**config.mk**
```make
export PLATFORM = ihp-sg13g2
export DESIGN_NAME = sha_core_arbiter
export DESIGN_NICKNAME = d
export VERILOG_FILES = /design/src/rtl/miner_pkg.sv /design/src/rtl/rr_pick.sv /design/src/rtl/sha_core_arbiter.sv
export SDC_FILE = /design/constraint.sdc
export NUM_CORES = 1
export LEC_CHECK = 0
export CORE_AREA = 18 18 81 84
export CTS_BUF_LIST = sg13g2_buf_2
export DETAILED_ROUTE_END_ITERATION = 10
export DIE_AREA = 0 0 99 102
export DONT_BUFFER_PORTS = 1
export PLACE_DENSITY = 0.56
export SLEW_MARGIN = 20
export SYNTH_ARGS = -nofsm -noshare
export SYNTH_HDL_FRONTEND = slang
export SYNTH_SLANG_ARGS = --single-unit
```
**constraint.sdc**
```tcl
create_clock -name clk -period 1.05 [get_ports clk]
set_input_delay 0.0525 -clock clk [delete_from_list [all_inputs] [get_ports clk]]
set_output_delay 0.0525 -clock clk [all_outputs]
set_load 0.02 [all_outputs]
```
**src/rtl/miner_pkg.sv**
```systemverilog
// ---------------------------------------------------------------------------
// miner_pkg
// Types and defaults shared by the mining-side blocks around the SHA core.
//   arb_state_t  : sha_core_arbiter FSM states {IDLE, START, WAIT, DONE}
//   DEF_NUM_REQ  : default number of controllers sharing one core
//   DEF_TIMEOUT  : default watchdog limit in WAIT cycles
// ---------------------------------------------------------------------------
package miner_pkg;

    localparam int DEF_NUM_REQ = 4;
    localparam int DEF_TIMEOUT = 256;

    typedef enum logic [1:0] {
        IDLE  = 2'd0,
        START = 2'd1,
        WAIT  = 2'd2,
        DONE  = 2'd3
    } arb_state_t;

endpackage

```
**src/rtl/rr_pick.sv**
```systemverilog
// ---------------------------------------------------------------------------
// rr_pick
// Combinational round-robin picker: returns the first asserted request at or
// after ptr, wrapping past N-1 back to 0.
// Ports:
//   req    in  N  request vector
//   ptr    in  W  starting index for the search (must be < N)
//   found  out 1  at least one request asserted
//   idx    out W  binary index of the chosen request (== ptr when !found)
//   onehot out N  one-hot form of idx, all-zero when !found
// ---------------------------------------------------------------------------
module rr_pick #(
    parameter int N = 4,
    parameter int W = (N > 1) ? $clog2(N) : 1
) (
    input  logic [N-1:0] req,
    input  logic [W-1:0] ptr,
    output logic         found,
    output logic [W-1:0] idx,
    output logic [N-1:0] onehot
);

    localparam int IW = $clog2(2 * N);
    localparam logic [W:0] N_VAL = (W + 1)'(N);

    logic [2*N-1:0] req_dbl;
    logic [N-1:0]   rot;
    logic [W-1:0]   off;
    logic [W:0]     sum;

    // Rotating by ptr puts the highest-priority candidate at bit 0, so a
    // plain lowest-bit priority encoder gives the round-robin winner.
    assign req_dbl = {req, req};

    generate
        for (genvar gi = 0; gi < N; gi++) begin : g_rot
            logic [IW-1:0] pos;
            assign pos     = IW'(ptr) + IW'(gi);
            assign rot[gi] = req_dbl[pos];
        end
    endgenerate

    always_comb begin
        off = '0;
        for (int i = N - 1; i >= 0; i--) begin
            if (rot[i]) begin
                off = W'(i);
            end
        end
        // Undo the rotation: (ptr + off) mod N, with one extra bit of headroom.
        sum = {1'b0, ptr} + {1'b0, off};
        if (sum >= N_VAL) begin
            sum = sum - N_VAL;
        end
        idx = sum[W-1:0];
    end

    assign found = |req;

    generate
        for (genvar gi = 0; gi < N; gi++) begin : g_onehot
            assign onehot[gi] = found && (idx == W'(gi));
        end
    endgenerate

endmodule

```
**src/rtl/sha_core_arbiter.sv**
```systemverilog
// ---------------------------------------------------------------------------
// sha_core_arbiter
// Shares one SHA-256 core between NUM_REQ mining controllers. The winner of a
// round-robin pick owns the core for one hash: the core gets a one-cycle
// start, the arbiter waits for complete, pulses done to the owner and
// releases the core. sel drives the core's message/nonce input mux.
//
// Optional feature macro: SHA_WATCHDOG_EN
//   defined   : WAIT is bounded to TIMEOUT cycles; on expiry error goes high
//               (sticky), the core is released without done.
//   undefined : WAIT holds until complete; error is tied low.
//
// Ports:
//   clk          in  1        rising-edge clock
//   n_rst        in  1        synchronous active-low reset
//   req          in  NUM_REQ  per-controller request (level, held until done)
//   sha_complete in  1        core finished (level or pulse, used in WAIT only)
//   sha_start    out 1        one-cycle start pulse to the core
//   grant        out NUM_REQ  one-hot owner, zero when idle
//   sel          out SEL_W    binary owner index for the core input mux
//   done         out NUM_REQ  one-hot one-cycle completion pulse to owner
//   busy         out 1        core allocated (state != IDLE)
//   error        out 1        watchdog expired (sticky until reset)
// ---------------------------------------------------------------------------
module sha_core_arbiter
    import miner_pkg::*;
#(
    parameter int NUM_REQ = DEF_NUM_REQ,
    parameter int SEL_W   = $clog2(NUM_REQ),
    parameter int TIMEOUT = DEF_TIMEOUT
) (
    input  logic               clk,
    input  logic               n_rst,
    input  logic [NUM_REQ-1:0] req,
    input  logic               sha_complete,
    output logic               sha_start,
    output logic [NUM_REQ-1:0] grant,
    output logic [SEL_W-1:0]   sel,
    output logic [NUM_REQ-1:0] done,
    output logic               busy,
    output logic               error
);

    generate
        if (NUM_REQ < 2 || NUM_REQ > 16 || TIMEOUT < 1) begin : g_bad_params
            $error("sha_core_arbiter: NUM_REQ must be 2..16 and TIMEOUT >= 1");
        end
    endgenerate

    arb_state_t         state_reg, state_next;
    logic [NUM_REQ-1:0] grant_reg, grant_next;
    logic [SEL_W-1:0]   sel_reg, sel_next;
    logic [SEL_W-1:0]   ptr_reg, ptr_next;
    logic [SEL_W-1:0]   ptr_after;

    logic               pick_found;
    logic [SEL_W-1:0]   pick_idx;
    logic [NUM_REQ-1:0] pick_onehot;

`ifdef SHA_WATCHDOG_EN
    localparam int              WD_W    = $clog2(TIMEOUT + 1);
    localparam logic [WD_W-1:0] WD_LAST = WD_W'(TIMEOUT - 1);

    logic [WD_W-1:0] wd_cnt_reg, wd_cnt_next;
    logic            err_reg, err_next;
`endif

    rr_pick #(
        .N (NUM_REQ),
        .W (SEL_W)
    ) u_rr_pick (
        .req    (req),
        .ptr    (ptr_reg),
        .found  (pick_found),
        .idx    (pick_idx),
        .onehot (pick_onehot)
    );

    // Next search starts just past the owner that is being released.
    assign ptr_after = (sel_reg == SEL_W'(NUM_REQ - 1)) ? '0 : sel_reg + 1'b1;

    always_comb begin
        state_next = state_reg;
        grant_next = grant_reg;
        sel_next   = sel_reg;
        ptr_next   = ptr_reg;
`ifdef SHA_WATCHDOG_EN
        wd_cnt_next = wd_cnt_reg;
        err_next    = err_reg;
`endif
        unique case (state_reg)
            IDLE: begin
                if (pick_found) begin
                    grant_next = pick_onehot;
                    sel_next   = pick_idx;
                    state_next = START;
                end
            end
            START: begin
                // Complete seen during START belongs to no transaction of ours.
                state_next = WAIT;
`ifdef SHA_WATCHDOG_EN
                wd_cnt_next = '0;
`endif
            end
            WAIT: begin
                if (sha_complete) begin
                    state_next = DONE;
                end
`ifdef SHA_WATCHDOG_EN
                // Complete on the final allowed cycle still wins.
                else if (wd_cnt_reg == WD_LAST) begin
                    err_next   = 1'b1;
                    state_next = IDLE;
                    grant_next = '0;
                    ptr_next   = ptr_after;
                end else begin
                    wd_cnt_next = wd_cnt_reg + 1'b1;
                end
`endif
            end
            DONE: begin
                state_next = IDLE;
                grant_next = '0;
                ptr_next   = ptr_after;
            end
            default: begin
                state_next = IDLE;
                grant_next = '0;
            end
        endcase
    end

    always_ff @(posedge clk) begin
        if (!n_rst) begin
            state_reg <= IDLE;
            grant_reg <= '0;
            sel_reg   <= '0;
            ptr_reg   <= '0;
`ifdef SHA_WATCHDOG_EN
            wd_cnt_reg <= '0;
            err_reg    <= 1'b0;
`endif
        end else begin
            state_reg <= state_next;
            grant_reg <= grant_next;
            sel_reg   <= sel_next;
            ptr_reg   <= ptr_next;
`ifdef SHA_WATCHDOG_EN
            wd_cnt_reg <= wd_cnt_next;
            err_reg    <= err_next;
`endif
        end
    end

    assign sha_start = (state_reg == START);
    assign busy      = (state_reg != IDLE);
    assign grant     = grant_reg;
    assign sel       = sel_reg;
    assign done      = (state_reg == DONE) ? grant_reg : '0;

`ifdef SHA_WATCHDOG_EN
    assign error = err_reg;
`else
    assign error = 1'b0;
`endif

endmodule

```
==> results.tsv, run 1 <==
metric	value	unit
portBuffers	0	
skew	0.00272	ns
placedInstanceArea	1270	um^2
core	4010	um^2
rsz0062_at_grt	false	
tap_cells	0	
hold_class	input port to flip-flop	
synth-seq-area-share	40.9	%
slew_violations	0	
cts_buffers	3	
tightestPinTransition	0.205	ns
first_iter_violations	13	
place_congestion	0.492	
drc_errors	0	
grt_pass1_vias	635	
grt_antenna_before_repair	0	
worstPathMaxFanout	8	
final.setup.tns	0	ns
cts_num_sinks	10	
cp_cell_sequence	a21oi_1 -> nor3_1 -> nor4_1 -> buf_1 -> nand2b_1 -> o21ai_1	
syn_avg_cell_area	13.9	um^2
slowest_stage	dfrbpq_2	
clkSlewWorstSetupHoldPaths	0.06	ns
pre_cts_slack	0.0485	ns
initial_core_util	29.9	%
fillers	282	
clk_path_buf_depth	2	
multiInputGateArea	626	um^2
cp.arrival	0.98	ns
synthesis.area	1200	um^2
dp_hpwl	1820	um
grt_first_pass_wirelength	3750	um
critPathLaunchType	flip-flop	
min_period	0.946	ns
p_per_area	645	nW/um^2
wl_per_cell	22.0	um
synthCells	86	
final_cell_mix	tiehi, nor2_1, a21oi_1, and2_1, dfrbpq_1	
ys_ff_latch	10	
crit_family	simple AND/OR/NAND/NOR gates	
worstSetupEndpointType	flip-flop	
htreeDepth	1	
drv_fanout	0	
design_area	1320	um^2
grt_max_degree	11	
slew_headroom	91.8	%
period_share	90.1	%
io_pins	20	
p_leak	170	nW
wl	2260	um
cts_tree	built	
setup_ws	0.104	ns
via_per_inst	5.68	
hold_violations	0	
synthFlopType	dfrbpq_1	
num_rows	17	
max_freq	1.06	GHz
grt-ovfl-total	0	
crit_required	1.08	ns
fp.dieW	99	um
register_area	494	um^2
outcome	finished, final reports clean	
ant_nets	0	
max_stage_delay	0.23	ns
cts_root_buffer	buf_2	
critPathKind	flip-flop to flip-flop	
yosys_warnings	1	
dr.pass1.iters	4	
antenna_cells	0	
worstSkewPairLatency	0.16	ns
vias	585	
grt_usage	3.38	%
largest_reg_flops	4	
dieArea	10100	um^2
nNetsFinal	112	
peakVddDrop	4750	uV
cap_violations	0	
path_buf_inv	1	
drive_gt1_share	9.71	%
die_y	102	um
setup_viol	0	
synth_cell_type_count	28	
layout_commonest_cell	tiehi	
syn_to_final_growth	10.5	%
-- cell families (layout without fill, tap and decap cells) --
| group | count (synthesis) | in the layout | share of synthesized area (%) |
|---|---|---|---|
| AO/OA/AOI/OAI | 19 | 19 | 15.6 |
| XOR/XNOR | 2 | 2 | 2.42 |
| buffers and inverters | 8 | 16 | 5.61 |
| flip-flops | 10 | 10 | 40.9 |
| other | 2 | 11 | 1.21 |
| AND/OR/NAND/NOR | 45 | 45 | 34.2 |
-- worst paths after layout --
| path | from | endpoint | slack, ns | cells past startpoint |
|---|---|---|---|---|
| setup / recovery | ptr_reg[1]$_SDFFE_PN0P_ | grant[2]$_SDFFE_PN0P_ | 0.10 | 6 |
| hold reg to reg | ptr_reg[0]$_SDFFE_PN0P_ | ptr_reg[0]$_SDFFE_PN0P_ | 0.36 | 2 |
| setup reg to reg | ptr_reg[1]$_SDFFE_PN0P_ | grant[2]$_SDFFE_PN0P_ | 0.10 | 6 |
| hold / removal | n_rst | grant[2]$_SDFFE_PN0P_ | 0.01 | 2 |
-- routing by layer --
layer,vias to the layer above,track usage [%],wire (um)
Metal5,-,0,0
Metal4,0,0,12
Metal3,8,5.35,1040
Metal2,257,8.46,1210
Metal1,320,-,-
-- cell usage after synthesis (2+ instances only) --
cell,instances,area share (%)
a21o_1,2,2.1
or2_2,2,1.8
nor2_1,9,5.5
and2_1,8,6.1
inv_1,5,2.3
nor3_1,5,3.8
a21oi_1,9,6.8
nand2b_1,6,4.5
nand2_1,5,3.0
o21ai_1,6,4.5
nand4_1,3,2.7
dfrbpq_1,10,41
-- report_power, final --
group	total [mW]	internal (mW)	switching, mW
Combinational	0.139	0.0582	0.0811
Clock	0.135	0.0569	0.0782
Sequential	0.579	0.553	0.0259
Total	0.853	0.668	0.185
-- stage by stage --
stage	hold WS [ns]	utilization, %	power (mW)	instances
after floorplan	0.157	-	0.693	95
after global placement	0.168	31.6	0.719	98
after detailed placement	0.167	31.6	0.721	98
after CTS	0.00519	32.7	0.856	102
after global routing	0.0109	33.0	0.898	103
final	0.0125	33.0	0.853	103
-- cell type report --
cell class / count / area share [%]
flip-flops and latches: 10 / 37.3
multi-input cells: 66 / 47.3
clock buffers: 3 / 2.06
repair buffers: 8 / 5.21
inverters: 5 / 2.06
tie cells: 11 / 6.04
-- repair_timing --
action,in CTS,in global routing
hold buffers,1,0
setup buffers,0,1
gates resized for setup,0,2
endpoints found under the setup margin,0,6
endpoints found under the hold margin,2,0
Power figures use the tool's default switching activity.
==> run 2: changes to the inputs <==
--- a/config.mk
+++ b/config.mk
@@ -6,4 +6,5 @@
 export NUM_CORES = 1
 export LEC_CHECK = 0
+export ABC_AREA = 1
 export CORE_AREA = 18 18 81 84
 export CTS_BUF_LIST = sg13g2_buf_2
@@ -11,5 +12,5 @@
 export DIE_AREA = 0 0 99 102
 export DONT_BUFFER_PORTS = 1
-export PLACE_DENSITY = 0.56
+export PLACE_DENSITY = 0.61
 export SLEW_MARGIN = 20
 export SYNTH_ARGS = -nofsm -noshare
==> constraint.sdc (replaced) <==
create_clock -name clk -period 1.05 [get_ports clk]
set_input_delay 0.0525 -clock clk [delete_from_list [all_inputs] [get_ports clk]]
set_output_delay 0.0525 -clock clk [all_outputs]
set_load 0.1 [all_outputs]
==> run 2 against run 1 <==
Non-clock buffer count grew 25. Combinational power grew to 3.7 times the previous value. Critical path depth grew 5. The flow now finishes with violations (negative setup slack). Register-to-register slack lost 0.28 ns. Count of clock-buffer cells in the layout grew 1. Cell area grew 41%. Critical endpoint is now grant[1]$_SDFFE_PN0P_.
==> results.tsv, run 2 <==
metric	value	unit
synthesis.area	1380	um^2
period_share	116	%
worstPathMaxFanout	7	
hold_end	state_reg[0]$_SDFFE_PN0P_	
cts_root_buffer	buf_2	
antenna_cells	0	
grt_first_pass_wirelength	4280	um
fp.dieW	99	um
slowest_stage	dfrbpq_2	
worstSkewPairLatency	0.17	ns
min_from	req[1]	
wl	2650	um
cts_buffers	3	
synthXorXnorAreaFrac	3.15	%
r2r_start	ptr_reg[0]$_SDFFE_PN0P_	
holdWs	0.239	ns
synth_top_area_share	35.5	%
dieArea	10100	um^2
ant_nets	0	
synth.area.top_cells	dfrbpq_1, nand2_1, nand3_1	
skew	0.00160	ns
wl_per_cell	16.8	um
yosysMostFrequentCell	nand2_1	
grt_max_degree	8	
layout_commonest_cell	nand2_1	
synth_cell_type_count	21	
slew_violations	0	
worstSetupEndpointType	flip-flop	
setup_ws	-0.171	ns
r2r_slack	-0.17	ns
p_leak	142	nW
fillers	255	
initial_core_util	34.4	%
grt_pass1_vias	754	
slew_headroom	83.2	%
clk_path_buf_depth	2	
first_iter_violations	31	
tightestPinTransition	0.421	ns
netlist_top_cells_count	nand2_1, inv_1, dfrbpq_1, nand3_1, o21ai_1	
pre_cts_slack	-0.120	ns
netlist.top_cell.by_area	dfrbpq_1	
critPathKind	flip-flop to flip-flop	
num_rows	17	
drc_errors	0	
core	4010	um^2
drv_fanout	0	
grt_antenna_before_repair	0	
routed.top_layer	Metal4	
crit_family	simple AND/OR/NAND/NOR gates	
register_area	494	um^2
via_per_inst	4.99	
syn_to_final_growth	35.3	%
synth-simple-area-share	39.7	%
synthFlopType	dfrbpq_1	
cts_num_sinks	10	
synth_compound_area_share	11.6	%
min_path_cells	4	
power.total	1.28	mW
dp_hpwl	2120	um
grt_usage	3.80	%
io_pins	20	
dr.pass1.iters	3	
crit_required	1.10	ns
cp.arrival	1.27	ns
portBuffers	0	
drive_gt1_share	23.4	%
violations	negative setup slack	
outcome	finished with violations	
synthCells	114	
wl_metal3	967	um
peakVddDrop	9440	uV
wl_metal4	3	um
ys_ff_latch	10	
p_per_area	687	nW/um^2
max_stage_delay	0.23	ns
cts_tree	built	
min_period	1.22	ns
grt-ovfl-total	0	
synth-seq-area-share	35.5	%
yosys_warnings	1	
multiInputGateArea	802	um^2
largest_reg_flops	4	
htreeDepth	1	
max_freq	0.819	GHz
vias	788	
nNetsFinal	166	
syn_avg_cell_area	12.1	um^2
wl_metal2	1680	um
cp_cell_sequence	buf_8 -> nand2_1 -> nand2_2 -> o21ai_1 -> nand2_2 -> nand3_1 -> buf_4 -> nand2_1 -> nor2b_2 -> o21ai_1 -> nor2b_1	
synthMuxAreaShare	0	%
critPathLaunchType	flip-flop	
setup_viol	6	
cap_violations	0	
die_y	102	um
final_cell_mix	nand2_1, buf_1, nand2_2, inv_1	
place_congestion	0.451	
tap_cells	0	
hold_class	input port to flip-flop	
rr_endpoint	grant[1]$_SDFFE_PN0P_	
r2r_cells	11	
rsz0062_at_grt	true	
hold_violations	0	
clkSlewWorstSetupHoldPaths	0.06	ns
synth_comb_area_leader	simple AND/OR/NAND/NOR gates	
path_buf_inv	2	
## run 2: cell types whose count changed in the layout (fill, tap and decap cells not counted), moves of 5 or more
cell	previous run	this run
buf_1	6	19
nand3_1	1	10
nand2_1	5	29
nor2b_2	0	5
nand2b_1	6	0
and2_1	8	0
nand2_2	0	12
inv_1	5	11
buf_8	0	5
## run 2: stage by stage
| stage | cell area (um^2) | TNS, ns | util [%] | instances |
|---|---|---|---|---|
| after floorplan | 1460 | -0.168 | - | 123 |
| after global placement | 1690 | -0.524 | 42.1 | 147 |
| after detailed placement | 1690 | -0.639 | 42.1 | 147 |
| final | 1870 | -0.840 | 46.6 | 158 |
| after CTS | 1760 | -0.702 | 43.8 | 152 |
| after global routing | 1870 | -1.51 | 46.6 | 158 |
## run 2: cell type report
cell class,instances,share of cell area [%]
clock buffers,4,1.94
flip-flops and latches,10,26.4
multi-input cells,87,42.9
inverters,13,4.17
repair buffers,33,20.3
tie cells,11,4.27
## run 2: worst max path at each step
stage	endpoint	cells after the start	slack, ns	from
4_1_cts	grant[2]$_SDFFE_PN0P_	10	-0.13	ptr_reg[0]$_SDFFE_PN0P_
2_1_floorplan	grant[0]$_SDFFE_PN0P_	9	-0.05	ptr_reg[0]$_SDFFE_PN0P_
5_1_grt	grant[2]$_SDFFE_PN0P_	11	-0.28	ptr_reg[0]$_SDFFE_PN0P_
3_5_place_dp	grant[2]$_SDFFE_PN0P_	10	-0.12	ptr_reg[0]$_SDFFE_PN0P_
3_3_place_gp	grant[2]$_SDFFE_PN0P_	10	-0.12	ptr_reg[0]$_SDFFE_PN0P_
6_report	grant[1]$_SDFFE_PN0P_	11	-0.17	ptr_reg[0]$_SDFFE_PN0P_
## run 2: routing by layer
| metal | up-vias | GRT usage, % |
|---|---|---|
| Metal5 | - | 0 |
| Metal1 | 442 | - |
| Metal2 | 344 | 10.2 |
| Metal3 | 2 | 5.43 |
| Metal4 | 0 | 0 |
## run 2: where the power goes
group          internal [mW]  switching [mW]
Sequential             0.583          0.0290
Combinational          0.154           0.359
Clock                 0.0750          0.0851
## run 2: worst register-to-register path, stage delays in order (launching register included)
cell and delay, ns:
dfrbpq_2 0.23, buf_8 0.09, nand2_1 0.04, nand2_2 0.06, o21ai_1 0.16, nand2_2 0.09
nand3_1 0.05, buf_4 0.10, nand2_1 0.06, nor2b_2 0.08, o21ai_1 0.07, nor2b_1 0.06
## run 2: timing repair
item                                    in CTS  in global routing
hold buffers                                 1                  4
pin swaps                                    4                  2
hold endpoints to repair                     6                  1
endpoints found under the setup margin       6                  6
setup buffers                                0                  2
gates resized for setup                      5                  6
## run 2: cells by family after synthesis
family,count (synthesis)
xor+xnor,3
compound gates,17
simple gates,67
other cells,2
flops,10
buf+inv,15
